**src/rtl/ram_pattern_wr.sv**
```systemverilog
// Write-side pattern generator for the dual-port RAM test path.
// Fills addresses 0..DEPTH-1 with a selectable pattern, flags the reader once
// RD_THRESH words are written, and can loop continuously while counting passes.
module ram_pattern_wr #(
  parameter int unsigned DATA_W    = 8,
  parameter int unsigned ADDR_W    = 6,
  parameter int unsigned DEPTH     = 64,
  parameter int unsigned RD_THRESH = 32
) (
  input  logic              clk,
  input  logic              rst_n,
  input  logic              start,
  input  logic              abort,
  input  logic              cont,
  input  logic [1:0]        mode,
  input  logic [DATA_W-1:0] seed,
  output logic              ram_wr_en,
  output logic              ram_wr_we,
  output logic [ADDR_W-1:0] ram_wr_addr,
  output logic [DATA_W-1:0] ram_wr_data,
  output logic              rd_flag,
  output logic              busy,
  output logic              done,
  output logic [15:0]       pass_cnt
);

  typedef enum logic [0:0] {StIdle, StWrite} state_e;

  localparam logic [ADDR_W-1:0] LastAddr = ADDR_W'(DEPTH - 1);
  localparam logic [ADDR_W-1:0] FlagAddr = ADDR_W'(RD_THRESH - 1);

  // Pattern value for address a under pattern m with seed s.
  function automatic logic [DATA_W-1:0] pattern(input logic [1:0]        m,
                                                input logic [DATA_W-1:0] s,
                                                input logic [ADDR_W-1:0] a);
    logic [DATA_W-1:0] res;
    int unsigned       rot;
    rot = 32'(a) % DATA_W;
    case (m)
      2'd0:    res = DATA_W'(a);
      2'd1:    res = s;
      // rot == 0 shifts the right half by the full width, which yields zero
      2'd2:    res = (s << rot) | (s >> (DATA_W - rot));
      default: res = a[0] ? ~s : s;
    endcase
    return res;
  endfunction

  state_e              state_q, state_d;
  logic [ADDR_W-1:0]   addr_q, addr_d;
  logic [DATA_W-1:0]   data_q, data_d;
  logic [1:0]          mode_q, mode_d;
  logic [DATA_W-1:0]   seed_q, seed_d;
  logic                cont_q, cont_d;
  logic                rd_flag_q, rd_flag_d;
  logic                done_q, done_d;
  logic [15:0]         pass_cnt_q, pass_cnt_d;

  logic                accept;
  logic                last;
  logic [ADDR_W-1:0]   next_addr;

  assign accept    = (state_q == StIdle) && start && !abort;
  assign last      = (addr_q == LastAddr);
  assign next_addr = last ? '0 : addr_q + ADDR_W'(1);

  // State and datapath registers; reset abandons any run in progress.
  always_ff @(posedge clk or negedge rst_n) begin
    if (!rst_n) begin
      state_q    <= StIdle;
      addr_q     <= '0;
      data_q     <= '0;
      mode_q     <= '0;
      seed_q     <= '0;
      cont_q     <= 1'b0;
      rd_flag_q  <= 1'b0;
      done_q     <= 1'b0;
      pass_cnt_q <= '0;
    end else begin
      state_q    <= state_d;
      addr_q     <= addr_d;
      data_q     <= data_d;
      mode_q     <= mode_d;
      seed_q     <= seed_d;
      cont_q     <= cont_d;
      rd_flag_q  <= rd_flag_d;
      done_q     <= done_d;
      pass_cnt_q <= pass_cnt_d;
    end
  end

  // Next state: abort wins over start in IDLE and ends a run in WRITE.
  always_comb begin
    state_d = state_q;
    unique case (state_q)
      StIdle:  if (accept) state_d = StWrite;
      StWrite: if (abort || (last && !cont_q)) state_d = StIdle;
      default: state_d = StIdle;
    endcase
  end

  // Datapath next values: address/data stepping, flag, pass counter, done pulse.
  always_comb begin
    addr_d     = addr_q;
    data_d     = data_q;
    mode_d     = mode_q;
    seed_d     = seed_q;
    cont_d     = cont_q;
    rd_flag_d  = rd_flag_q;
    pass_cnt_d = pass_cnt_q;
    done_d     = 1'b0;
    if (accept) begin
      mode_d     = mode;
      seed_d     = seed;
      cont_d     = cont;
      rd_flag_d  = 1'b0;
      pass_cnt_d = '0;
      addr_d     = '0;
      data_d     = pattern(mode, seed, '0);
    end else if (state_q == StWrite) begin
      // The word presented this cycle is written even when aborting.
      if (addr_q == FlagAddr) rd_flag_d = 1'b1;
      if (abort) begin
        addr_d = '0;
        data_d = '0;
      end else begin
        if (last) begin
          pass_cnt_d = (pass_cnt_q == 16'hFFFF) ? pass_cnt_q : pass_cnt_q + 16'd1;
          done_d     = !cont_q;
        end
        if (last && !cont_q) begin
          addr_d = '0;
          data_d = '0;
        end else begin
          addr_d = next_addr;
          data_d = pattern(mode_q, seed_q, next_addr);
        end
      end
    end
  end

  // Outputs come straight from registers.
  always_comb begin
    busy        = (state_q == StWrite);
    ram_wr_en   = busy;
    ram_wr_we   = busy;
    ram_wr_addr = addr_q;
    ram_wr_data = data_q;
    rd_flag     = rd_flag_q;
    done        = done_q;
    pass_cnt    = pass_cnt_q;
  end

endmodule
```
**config.mk**
```make
export PLATFORM = ihp-sg13g2
export DESIGN_NAME = ram_pattern_wr
export DESIGN_NICKNAME = d
export VERILOG_FILES = /design/src/rtl/ram_pattern_wr.sv
export SDC_FILE = /design/constraint.sdc
export NUM_CORES = 1
export LEC_CHECK = 0
export ABC_CLOCK_PERIOD_IN_PS = 1280
export BUFFER_PORTS_ARGS = -buffer_cell sg13g2_buf_2
export CAP_MARGIN = 40
export CORE_MARGIN = 25
export CORE_UTILIZATION = 40
export DETAILED_ROUTE_END_ITERATION = 8
export PLACE_DENSITY_LB_ADDON = 0.12
export SYNTH_ARGS = -nofsm -noshare
export SYNTH_HDL_FRONTEND = slang
export SYNTH_SLANG_ARGS = --single-unit
```
**constraint.sdc**
```tcl
create_clock -name clk -period 1.28 [get_ports clk]
set_clock_uncertainty 0.1 [all_clocks]
set_input_delay 0.064 -clock clk [delete_from_list [all_inputs] [get_ports clk]]
set_output_delay 0.064 -clock clk [all_outputs]
set_load 0.005 [all_outputs]
```
==> Word-level counts from Yosys, hierarchy flattened <==
Index checks and enable logic that the tools add are counted.
{ "classes": {"addsub": 3, "n_eq_ne": 7, "shift": 2, "mux": 27, "n_bitwise": 3, "reduce_logical": 13} }
{ "ops": {"columns": ["operator", "n"], "rows": [
  ["$mux 16", 5],
  ["$mux 8", 6],
  ["$shr 8x32->8", 1],
  ["$mux 6", 5],
  ["$pmux 8 s3", 1],
  ["$add 16x1->16 const B", 1],
  ["$eq 16x16->1 const B", 1],
  ["$mux 1", 9],
  ["$not 8->8", 1],
  ["$or 8x8->8", 1],
  ["$shl 8x3->8", 1],
  ["$add 6x1->6 const B", 1],
  ["$eq 6x5->1 const B", 1],
  ["$eq 6x6->1 const B", 1],
  ["$reduce_bool 2->1", 3],
  ["$sub 4x3->5 const A", 1],
  ["$logic_not 2->1", 2],
  ["$reduce_and 4->1", 1],
  ["$logic_and 1x1->1", 3],
  ["$eq 2x1->1 const B", 1],
  ["$eq 2x2->1 const B", 1],
  ["$logic_not 1->1", 2],
  ["$ne 2x1->1 const B", 1],
  ["$ne 2x2->1 const B", 1],
  ["4 further kinds", 4]
]} }
{ "totals": {"reg_bits": 44, "inputBits": 15, "output_inout_bits": 35, "elab_cells": 64} }

==> Depth between registers and ports, before layout <==
Gate-level depths: netlist of run 1.
{ "depth": {"ltp_word": 10, "depth_mapped": 8, "ltp_nobuf": 5} }

==> Worst setup path before layout of run 1 <==
Ideal clock, no wire load.
{ "synth_timing": {"path_type": "reg-to-reg", "start": "reg addr_q[2] (netlist: ram_wr_addr[2])", "end": "reg pass_cnt_q[3] (netlist: pass_cnt[3])", "setup_time_ns": 0.122, "arrival_ns": 1.162, "required_time_ns": 1.058, "setup_slack_ns": -0.104, "stages_incl_launch_ff": 8, "n_path_buf": 2, "period_less_slack_ns": 1.384, "cell_sequence": "dfrbpq_1 -> buf_8 -> and4_1 -> buf_8 -> and4_1 -> o21ai_1 -> nor3_2 -> mux2_1"} }
{ "synth_via": {"elab_chain_len": 3} }
{ "synth_rtl": {"columns": ["item", "line", "source"], "rows": [
  ["start: declaration", "50", "logic [ADDR_W-1:0] addr_q, addr_d;"],
  ["start signal: assignment", "81", "addr_q <= addr_d;"],
  ["$eq 6x6->1", "64", "assign last = (addr_q == LastAddr);"],
  ["$reduce_bool 2->1 (no source line)", null, null],
  ["$reduce_and 4->1 (no source line)", null, null],
  ["end signal: assignment", "88", "pass_cnt_q <= pass_cnt_d;"],
  ["end: declaration", "57", "logic [15:0] pass_cnt_q, pass_cnt_d;"]
]} }
No other way between the ends.
A chain may end at the register's enable or synchronous reset.

==> Worst setup path after layout of run 1 <==
{ "layout_timing": {"start": "reg addr_q[1] (netlist: ram_wr_addr[1])", "end": "reg pass_cnt_q[3] (netlist: pass_cnt[3])"} }
The elaborated chain is that of the path after synthesis.

==> results of run 1 <==
-- timing repair --
item | CTS | global route
setup buffers | 0 | 1
gates resized for setup | 3 | 18
endpoints found under the hold margin | 19 | 0
hold buffers | 12 | 0
pin swaps | 1 | 8
setup endpoints to repair | 4 | 23
-- per-layer routing --
metal,vias up,part of all wire,wire length [µm],global-route usage
Metal5,-,0,0,0
Metal4,0,0.018,213,0.000347
Metal3,43,0.47,5440,0.103
Metal2,1217,0.51,5880,0.147
Metal1,1373,-,-,-
-- registers in the layout, indices dropped and copies added (netlist names) --
signal / count
ram_wr_data: 8
cont_q: 1
pass_cnt: 16
busy: 1
done: 1
ram_wr_addr: 6
seed_q: 8
rd_flag: 1
mode_q: 2
-- worst paths after layout --
kind	startpoint	to	slack, ns	cells past startpoint
max	ram_wr_addr[1]$_DFFE_PN0P_	pass_cnt[3]$_DFFE_PN0P_	0.02	6
min	abort	ram_wr_addr[3]$_DFFE_PN0P_	0.02	3
max reg2reg	ram_wr_addr[1]$_DFFE_PN0P_	pass_cnt[3]$_DFFE_PN0P_	0.02	6
min reg2reg	rd_flag$_DFFE_PN0P_	rd_flag$_DFFE_PN0P_	0.20	2
max in group asynchronous	rst_n	pass_cnt[10]$_DFFE_PN0P_	0.42	4
min in group asynchronous	rst_n	pass_cnt[3]$_DFFE_PN0P_	0.35	2
-- layout make-up --
type / count / area, µm² / share of cell area
multi-input combinational: 222 / 2620 / 0.409
inverter: 11 / 59.9 / 0.00936
clock buffer: 12 / 152 / 0.0238
timing repair buffer: 139 / 1380 / 0.216
clock inverter: 4 / 21.8 / 0.00340
sequential: 44 / 2160 / 0.338
-- power by group --
| group | switching (mW) | internal, mW |
|---|---|---|
| Combinational | 0.407 | 0.476 |
| Clock | 0.335 | 0.295 |
| Sequential | 0.0940 | 2.03 |
| Total | 0.836 | 2.80 |
-- worst register-to-register path, stage delays in order, from the launching register on --
cell,delay (ns)
dfrbpq_2,0.20
and4_1,0.17
and4_2,0.23
o21ai_1,0.07
buf_4,0.10
nor3_2,0.10
mux2_1,0.18
-- stage by stage --
stage | TNS, ns | setup WS (ns)
after floorplan | -0.254 | -0.0851
after global placement | 0 | 0.0104
after detailed placement | 0 | 0.000986
after CTS | 0 | 0.0128
after global routing | -0.317 | -0.0533
final | 0 | 0.0196
-- logic make-up (layout without fill, tap and decap cells) --
| group | count (synthesis) | count (layout) | synth area share |
|---|---|---|---|
| DFF | 44 | 44 | 0.431 |
| and+or+nand+nor | 111 | 111 | 0.203 |
| buffers and inverters | 31 | 166 | 0.0530 |
| xor gates and xnor gates | 13 | 13 | 0.0377 |
| muxes | 30 | 30 | 0.137 |
| AOI/OAI and AO/OA | 68 | 68 | 0.139 |
-- cell usage after synthesis (9+ instances only) --
library cell / count / share of area
dfrbpq_1: 44 / 0.43
mux2_1: 23 / 0.083
nor2_1: 22 / 0.032
inv_1: 11 / 0.012
a22oi_1: 11 / 0.024
nand2_1: 22 / 0.032
a21oi_1: 15 / 0.027
o21ai_1: 29 / 0.053
buf_1: 14 / 0.020
nand2b_1: 12 / 0.022
xor2_1: 9 / 0.026
-- placed cells by master, fill, tap and decap left out, types with 4 or more instances in the layout --
master          n
dfrbpq_1       42
buf_1          58
a221oi_1        6
a21o_1          7
xnor2_1         4
nor3_1          6
nand3_1         7
o21ai_1        29
nand2_1        21
nand2b_1       10
nand4_1         7
dlygate4sd3_1  12
a21oi_1        15
mux2_1         23
nor2_1         22
xor2_1          9
nor2b_1         7
buf_4          14
mux4_1          7
and3_1          5
and2_1          7
a22oi_1        11
buf_2          61
buf_8           5
inv_1          15
==> results.yml, run 1 <==
status:
  status: "complete, no violations"
grt:
  antenna_found_initial: 0
  grt_overflow_total: 0
  grt_max_degree: 9
  grt_first_pass_wirelength_um: 18300
  track_usage: 0.0613
  grt_pass1_vias: 2779
route:
  drcViolationCount: 0
  avgViaCountPerCell: 6.09
  vias: 2633
  ant_nets: 0
  routed_wirelength_um: 11500
  drt-pass1-iter-count: 5
  wire_per_inst_um: 26.7
  drt_iter0_drc: 123
logic_synthesis:
  synth.ff_latch_count: 44
  ys_warn_count: 1
  avgSynthCellArea_um2: 16.8
  ys_seq_area_frac: 0.431
  synthFlopType: "dfrbpq_1"
  syn-instance-count: 297
  synth_cell_types: 30
  netlist_area_um2: 5000
  syn-num-nets: 312
clock_network:
  clock_path_buffers: 2
  cts.clk_slew.worst_paths_ns: 0.06
  h-tree-depth: 3
  cts_tree: "done"
  cts_root_buf: "buf_4"
  cts_made_buffers: 9
  worstSkewPairLatency_ns: 0.23
  clkSinkCount: 44
job:
  drv_cap: 0
power:
  ir_drop_uv: 8840
  power_per_cell_area_nw_per_um2: 569
  leakage_nw: 396
  p_total_mw: 3.64
placed_design:
  hpwl_um: 9260
  port_buffers: 49
  dpl_cell_area_um2: 5880
  dp.cells: 403
  routabilityCongestion: 0.536
critical_path:
  worst-path-buf-inv: 1
  end_kind: "flip-flop"
  crit_chain: "and4_1, and4_2, o21ai_1, buf_4, nor3_2, mux2_1"
  arrival_ns: 1.28
  cp.required_ns: 1.30
  crit_family: "simple AND/OR/NAND/NOR gates"
  crit_slowest_cell: "and4_2"
  critPathKind: "reg2reg"
  crit_fanout: 7
  start_kind: "flip-flop"
  cpPeakStageDelay_ns: 0.23
floorplan:
  chipWidth_um: 162
  die-area_um2: 26200
  initial_utilization: 0.410
  tap_cells: 0
  fp.coreArea_um2: 12200
  die_h_um: 162
  rows: 29
  io_pins: 50
timing:
  hold_viol: 0
  slew_violations: 0
  fmax_ghz: 0.793
  min_period_over_period: 0.985
  holdWs_ns: 0.0239
  timing.slew.headroom: 0.907
  period_needed_ns: 1.26
  rsz0062_at_grt: "yes"
  worstMarginPinSlew_ns: 0.233
  setup_viol: 0
  drv_fanout: 0
finish:
  diodes: 0
  fillers: 715
  syn_to_final_growth_pct: 27.9
  drive_above_1_share: 0.211
  final_util: 0.524
  fin_area_um2: 6400
  fin_cells: 432
  final_nets: 442
min_path:
  hold_class: "in2reg"
No activity file was read; power rests on OpenSTA's default activity.
==> run 2: changes to the inputs <==
Settings changed: ABC_AREA set to 1, ABC_CLOCK_PERIOD_IN_PS 1280 to 1150.
Clock period 1.28 ns to 1.15 ns, I/O delays scaled along.
==> run 2 against run 1 <==
Effect of this change: the run now ends with negative setup slack unresolved; utilization up 8.4 points; sequential share of layout area down 3.2 points; clock-buffer cell count down 1; largest power group unchanged; critical endpoint is now pass_cnt[2]$_DFFE_PN0P_; synthesized cell count up 25%; register-to-register slack worse by 0.41 ns; final cell count up 34%; highest routed layer is now Metal5; hold slack better by 0.030 ns.
==> results.yml, run 2 <==
status:
  status: "finished with violations"
  violations: "negative setup slack"
timing:
  worstMarginPinSlew_ns: 0.245
  setup_viol: 25
  hold_viol: 0
  timing.slew.headroom: 0.902
  fmax_ghz: 0.647
  worst_slack_ns: -0.395
  period_needed_ns: 1.55
  rsz0062_at_grt: "yes"
  drv_fanout: 0
  slew_violations: 0
  min_period_over_period: 1.34
critical_path:
  start_kind: "flip-flop"
  arrival_ns: 1.56
  crit_chain: "nand2_2, nor3_2, nand4_1, nor3_2, nand4_1, nor3_2, nand3_1, buf_2, buf_8, nand4_1, nand2_1"
  r2r-start: "pass_cnt[1]$_DFFE_PN0P_"
  cpPeakStageDelay_ns: 0.19
  cp.required_ns: 1.16
  critPathKind: "reg2reg"
  crit_fanout: 8
  crit_slowest_cell: "dfrbpq_2"
  crit_start: "pass_cnt[1]$_DFFE_PN0P_"
  end_kind: "flip-flop"
floorplan:
  chipWidth_um: 161
  initial_utilization: 0.421
  io_pins: 50
  tap_cells: 0
  die_h_um: 161
  fp.coreArea_um2: 11700
  die-area_um2: 25900
  rows: 28
power:
  ir_drop_uv: 11000
  p_int_mw: 3.66
  switchingPower_mw: 1.53
  power_per_cell_area_nw_per_um2: 731
  power_frac_seq: 0.461
  leakage_nw: 327
  swShare: 0.295
  p_comb_frac: 0.408
  p_clk_frac: 0.130
placed_design:
  hpwl_um: 9690
  dp_slack_ns: -0.404
  routabilityCongestion: 0.483
  dpl_cell_area_um2: 6340
  port_buffers: 49
grt:
  antenna_found_initial: 0
  grt_max_degree: 9
  grt_first_pass_wirelength_um: 19500
  grt_overflow_total: 0
  track_usage: 0.0656
  grt_pass1_vias: 3080
logic_synthesis:
  ys_seq_area_frac: 0.438
  avgSynthCellArea_um2: 13.3
  synth_area_leaders: "dfrbpq_1, nand2_1, o21ai_1, inv_1, nand3_1"
  yosysMostFrequentCell: "nand2_1"
  synth_cell_types: 25
  synthTopCellsByCount: "nand2_1, inv_1, dfrbpq_1, o21ai_1, nor2_1"
  yosysTopAreaCell: "dfrbpq_1"
  yosysTopAreaCellShare: 0.438
  netlist_area_um2: 4920
  syn-instance-count: 370
  synth.ff_latch_count: 44
  synthFlopType: "dfrbpq_1"
  ys_warn_count: 1
  syn-num-nets: 385
route:
  wire_per_inst_um: 21.2
  ant_nets: 0
  drt_iter0_drc: 144
  drt-pass1-iter-count: 4
  avgViaCountPerCell: 5.39
  vias: 3130
  drcViolationCount: 0
  routed_wirelength_um: 12300
clock_network:
  cts_tree: "done"
  clkSinkCount: 44
  clock_path_buffers: 2
  cts_made_buffers: 9
  cts_root_buf: "buf_4"
  h-tree-depth: 3
  worstSkewPairLatency_ns: 0.23
  cts.clk_slew.worst_paths_ns: 0.05
finish:
  diodes: 0
  mostFrequentLayoutCell: "buf_1"
  regArea_um2: 2170
  syn_to_final_growth_pct: 44.3
  largest_reg_flops: 16
  multi_input_area_um2: 2440
  final_nets: 592
  fin_area_um2: 7100
  layout_common_cells: "buf_1, buf_2, nand2_1"
  drive_above_1_share: 0.227
  fillers: 657
min_path:
  hold_class: "in2reg"
  hold_path.startpoint: "abort"
job:
  drv_cap: 0
==> run 2: cell types whose count changed in the layout (fill, tap and decap cells not counted), sizes merged, moves of 12 or more <==
cell   delta
buf      +69
inv      +44
nand3    +21
nor2     +12
mux2     -19
a21oi    +12
nand2    +45
==> run 2: cell type report <==
| type | instances | share of cell area |
|---|---|---|
| timing repair buffer | 209 | 0.281 |
| clock buffer | 11 | 0.0204 |
| multi-input combinational | 258 | 0.344 |
| clock inverter | 4 | 0.00307 |
| sequential | 44 | 0.305 |
| inverter | 55 | 0.0470 |
==> run 2: final timing paths <==
kind / endpoint / slack, ns / cells past startpoint
worst max-delay path: pass_cnt[2]$_DFFE_PN0P_ / -0.40 / 11
worst min-delay path: ram_wr_addr[4]$_DFFE_PN0P_ / 0.05 / 5
worst max register to register: pass_cnt[2]$_DFFE_PN0P_ / -0.40 / 11
worst min register to register: ram_wr_data[5]$_DFFE_PN0P_ / 0.20 / 2
max in group asynchronous: pass_cnt[13]$_DFFE_PN0P_ / 0.28 / 4
min in group asynchronous: seed_q[1]$_DFFE_PN0P_ / 0.31 / 2
==> run 2: cell families (layout without fill, tap and decap cells) <==
family	after synthesis	count (layout)	share of synthesized area
AND/OR/NAND/NOR	165	165	0.280
AO/OA/AOI/OAI	83	83	0.164
buffers and inverters	68	279	0.0852
flip-flops	44	44	0.438
XOR/XNOR	6	6	0.0177
multiplexers	4	4	0.0148
==> run 2: power by group through the flow <==
| stage | sequential (mW) | clock [mW] | combinational (mW) |
|---|---|---|---|
| after floorplan | 2.42 | 0 | 0.950 |
| after global placement | 2.43 | 0 | 1.67 |
| after detailed placement | 2.44 | 0 | 1.67 |
| after CTS | 2.40 | 0.701 | 1.93 |
| after global routing | 2.41 | 0.765 | 2.33 |
| final | 2.40 | 0.676 | 2.12 |
==> run 2: metrics by stage <==
stage / setup TNS, ns / utilization / instances / hold slack [ns] / power, mW
3_5_place_dp: -7.67 / 0.542 / 533 / 0.145 / 4.10
2_1_floorplan: -7.47 / - / 370 / 0.0545 / 3.37
5_1_grt: -11.15 / 0.608 / 581 / 0.0468 / 5.50
3_3_place_gp: -6.63 / 0.542 / 533 / 0.139 / 4.10
4_1_cts: -7.68 / 0.591 / 570 / 0.0463 / 5.03
6_report: -7.74 / 0.608 / 581 / 0.0544 / 5.19
==> run 2: layer usage <==
layer	routed length, µm	GRT usage	part of all wire	up-vias
Metal1	-	-	-	1697
Metal2	7080	0.179	0.57	1367
Metal3	4900	0.0933	0.40	62
Metal4	297	0	0.024	4
Metal5	43	0	0.0035	-
==> run 2: what timing repair did <==
item | CTS | global route
gates resized for setup | 21 | 23
hold buffers | 12 | 0
setup endpoints to repair | 25 | 30
pin swaps | 19 | 22
setup buffers | 11 | 12
endpoints found under the hold margin | 19 | 0
==> run 2: critical path: cells and delay by family (launching register included) <==
kind          cells  cell delay [ns]
flops             1             0.19
buf+inv           2             0.21
simple gates      9             0.94
==> run 3: changes to the inputs <==
==> constraint.sdc (replaced) <==
create_clock -name clk -period 1.15 [get_ports clk]
set_clock_uncertainty 0.1 [all_clocks]
set_input_delay 0.0575 -clock clk [delete_from_list [all_inputs] [get_ports clk]]
set_output_delay 0.0575 -clock clk [all_outputs]
set_load 0.02 [all_outputs]
==> run 3 against run 2 <==
Effect of this change: the flow still finishes with violations (negative setup slack); hold slack worse by 0.014 ns; non-clock buffer count is 4 higher; final area down 0.69%; clock-buffer cell count increased by 1; register-to-register slack got worse by 0.04 ns; final cell count up 0.86%; maximum frequency shrank 2.4%; clock power increased by 3.0%; first-iteration DRC count up 40%; sequential power about the same; sequential share of layout area increased by 0.24 points; largest power group unchanged.
==> results.yml, run 3 (synthesis gave the netlist of run 2 again) <==
clock_network:
  cts_made_buffers: 9
  cts.clk_slew.worst_paths_ns: 0.05
  cts_root_buf: "buf_4"
  worstSkewPairLatency_ns: 0.23
  clkSinkCount: 44
  cts_tree: "done"
  h-tree-depth: 3
  clock_path_buffers: 2
placed_design:
  routabilityCongestion: 0.495
  hpwl_um: 9560
  dpl_cell_area_um2: 6300
  port_buffers: 49
critical_path:
  r2r-start: "pass_cnt[1]$_DFFE_PN0P_"
  crit_start: "pass_cnt[1]$_DFFE_PN0P_"
  arrival_ns: 1.60
  cpPeakStageDelay_ns: 0.20
  cpMostUsedCell: "nor3_2"
  critPathKind: "reg2reg"
  cp.required_ns: 1.16
  end_kind: "flip-flop"
  crit_slowest_cell: "dfrbpq_2"
  crit_family: "simple AND/OR/NAND/NOR gates"
  crit_chain: "nand2_2, nor3_2, nand4_1, buf_2, nor3_2, nand4_1, nor3_2, nand3_1, nand2_2, buf_8, nand3_1, nand2_1"
  crit_fanout: 8
  start_kind: "flip-flop"
  worst-path-buf-inv: 2
route:
  metal3_length_um: 4890
  avgViaCountPerCell: 5.47
  drt_iter0_drc: 202
  wl_metal4_um: 471
  vias: 3205
  ant_nets: 0
  wire_per_inst_um: 21.2
  routed_wirelength_um: 12400
  drt-pass1-iter-count: 4
  drt-metal2-wl_um: 7080
  drcViolationCount: 0
  highest_layer: "Metal4"
timing:
  slew_violations: 0
  period_needed_ns: 1.58
  worst_slack_ns: -0.434
  drv_fanout: 0
  rsz0062_at_grt: "yes"
  min_period_over_period: 1.38
  setup_tns_ns: -7.95
  hold_viol: 0
  fmax_ghz: 0.631
  timing.slew.headroom: 0.902
  worstMarginPinSlew_ns: 0.245
  setup_viol: 25
  holdWs_ns: 0.0402
status:
  status: "finished with violations"
  violations: "negative setup slack"
grt:
  grt_overflow_total: 0
  grt_pass1_vias: 3241
  antenna_found_initial: 0
  track_usage: 0.0671
  grt_first_pass_wirelength_um: 20100
  grt_max_degree: 9
floorplan:
  chipWidth_um: 161
  tap_cells: 0
  rows: 28
  initial_utilization: 0.421
  io_pins: 50
  die-area_um2: 25900
  die_h_um: 161
  fp.coreArea_um2: 11700
power:
  leakage_nw: 323
  power_frac_seq: 0.470
  ir_drop_uv: 17400
  p_comb_frac: 0.394
  power_per_cell_area_nw_per_um2: 726
  switchingPower_mw: 1.59
  p_total_mw: 5.12
  p_clk_frac: 0.136
  p_int_mw: 3.53
  swShare: 0.310
finish:
  drive_above_1_share: 0.242
  syn_to_final_growth_pct: 43.3
  layout_common_cells: "buf_1, buf_2, nand2_1"
  largest_reg_flops: 16
  mostFrequentLayoutCell: "buf_1"
  diodes: 0
  final_util: 0.603
  final_nets: 596
  fin_area_um2: 7050
min_path:
  hold_path.startpoint: "abort"
  hold_class: "in2reg"
job:
  drv_cap: 0
[run 3: cell count changes in the layout (fill, tap and decap cells not counted), sizes merged]
cell,previous run,this run
buf,208,213
[run 3: final timing paths]
check	end	slack (ns)	cells after the start
max	pass_cnt[2]$_DFFE_PN0P_	-0.43	12
min	mode_q[1]$_DFFE_PN0P_	0.04	6
max reg2reg	pass_cnt[2]$_DFFE_PN0P_	-0.43	12
min reg2reg	done$_DFF_PN0_	0.20	1
max in group asynchronous	ram_wr_addr[0]$_DFFE_PN0P_	0.29	3
min in group asynchronous	cont_q$_DFFE_PN0P_	0.35	2
[run 3: cell type report]
class,count,area [µm²]
clock buffers,12,152
clock inverters,4,21.8
fillers,675,4630
flip-flops and latches,44,2170
multi-input cells,258,2460
repair buffers,213,1930
inverters,55,321
[run 3: per-stage QoR]
| stage | worst slack, ns | std cells |
|---|---|---|
| floorplan | -0.521 | 370 |
| global route | -0.603 | 586 |
| global placement | -0.338 | 528 |
| finish | -0.434 | 586 |
| detailed placement | -0.400 | 528 |
| CTS | -0.405 | 584 |
[run 3: tightest hold or removal path, stage by stage]
cell and delay (ns):
buf_2 0.07, inv_1 0.04, nand2_2 0.04, inv_2 0.04, nand2_1 0.05, o21ai_1 0.04
[run 3: power groups by stage]
stage                     Sequential (mW)  Clock [mW]  Combinational (mW)
after detailed placement             2.44           0                1.73
after CTS                            2.40       0.718                1.98
after global placement               2.44           0                1.71
final                                2.40       0.696                2.02
after global routing                 2.42       0.794                2.25
after floorplan                      2.49           0               0.980
[run 3: what timing repair did]
action                                  in CTS  in global routing
gates resized for setup                     21                 15
cloned                                       0                  0
hold buffers                                12                  0
endpoints found under the hold margin       21                  0
setup buffers                               30                  8
endpoints found under the setup margin      25                 27
pin swaps                                   13                 24
[run 3: routing by layer]
metal	up-vias	GRT usage
Metal1	1698	-
Metal2	1419	0.181
Metal3	88	0.0952
Metal4	0	0.00226
Metal5	-	0
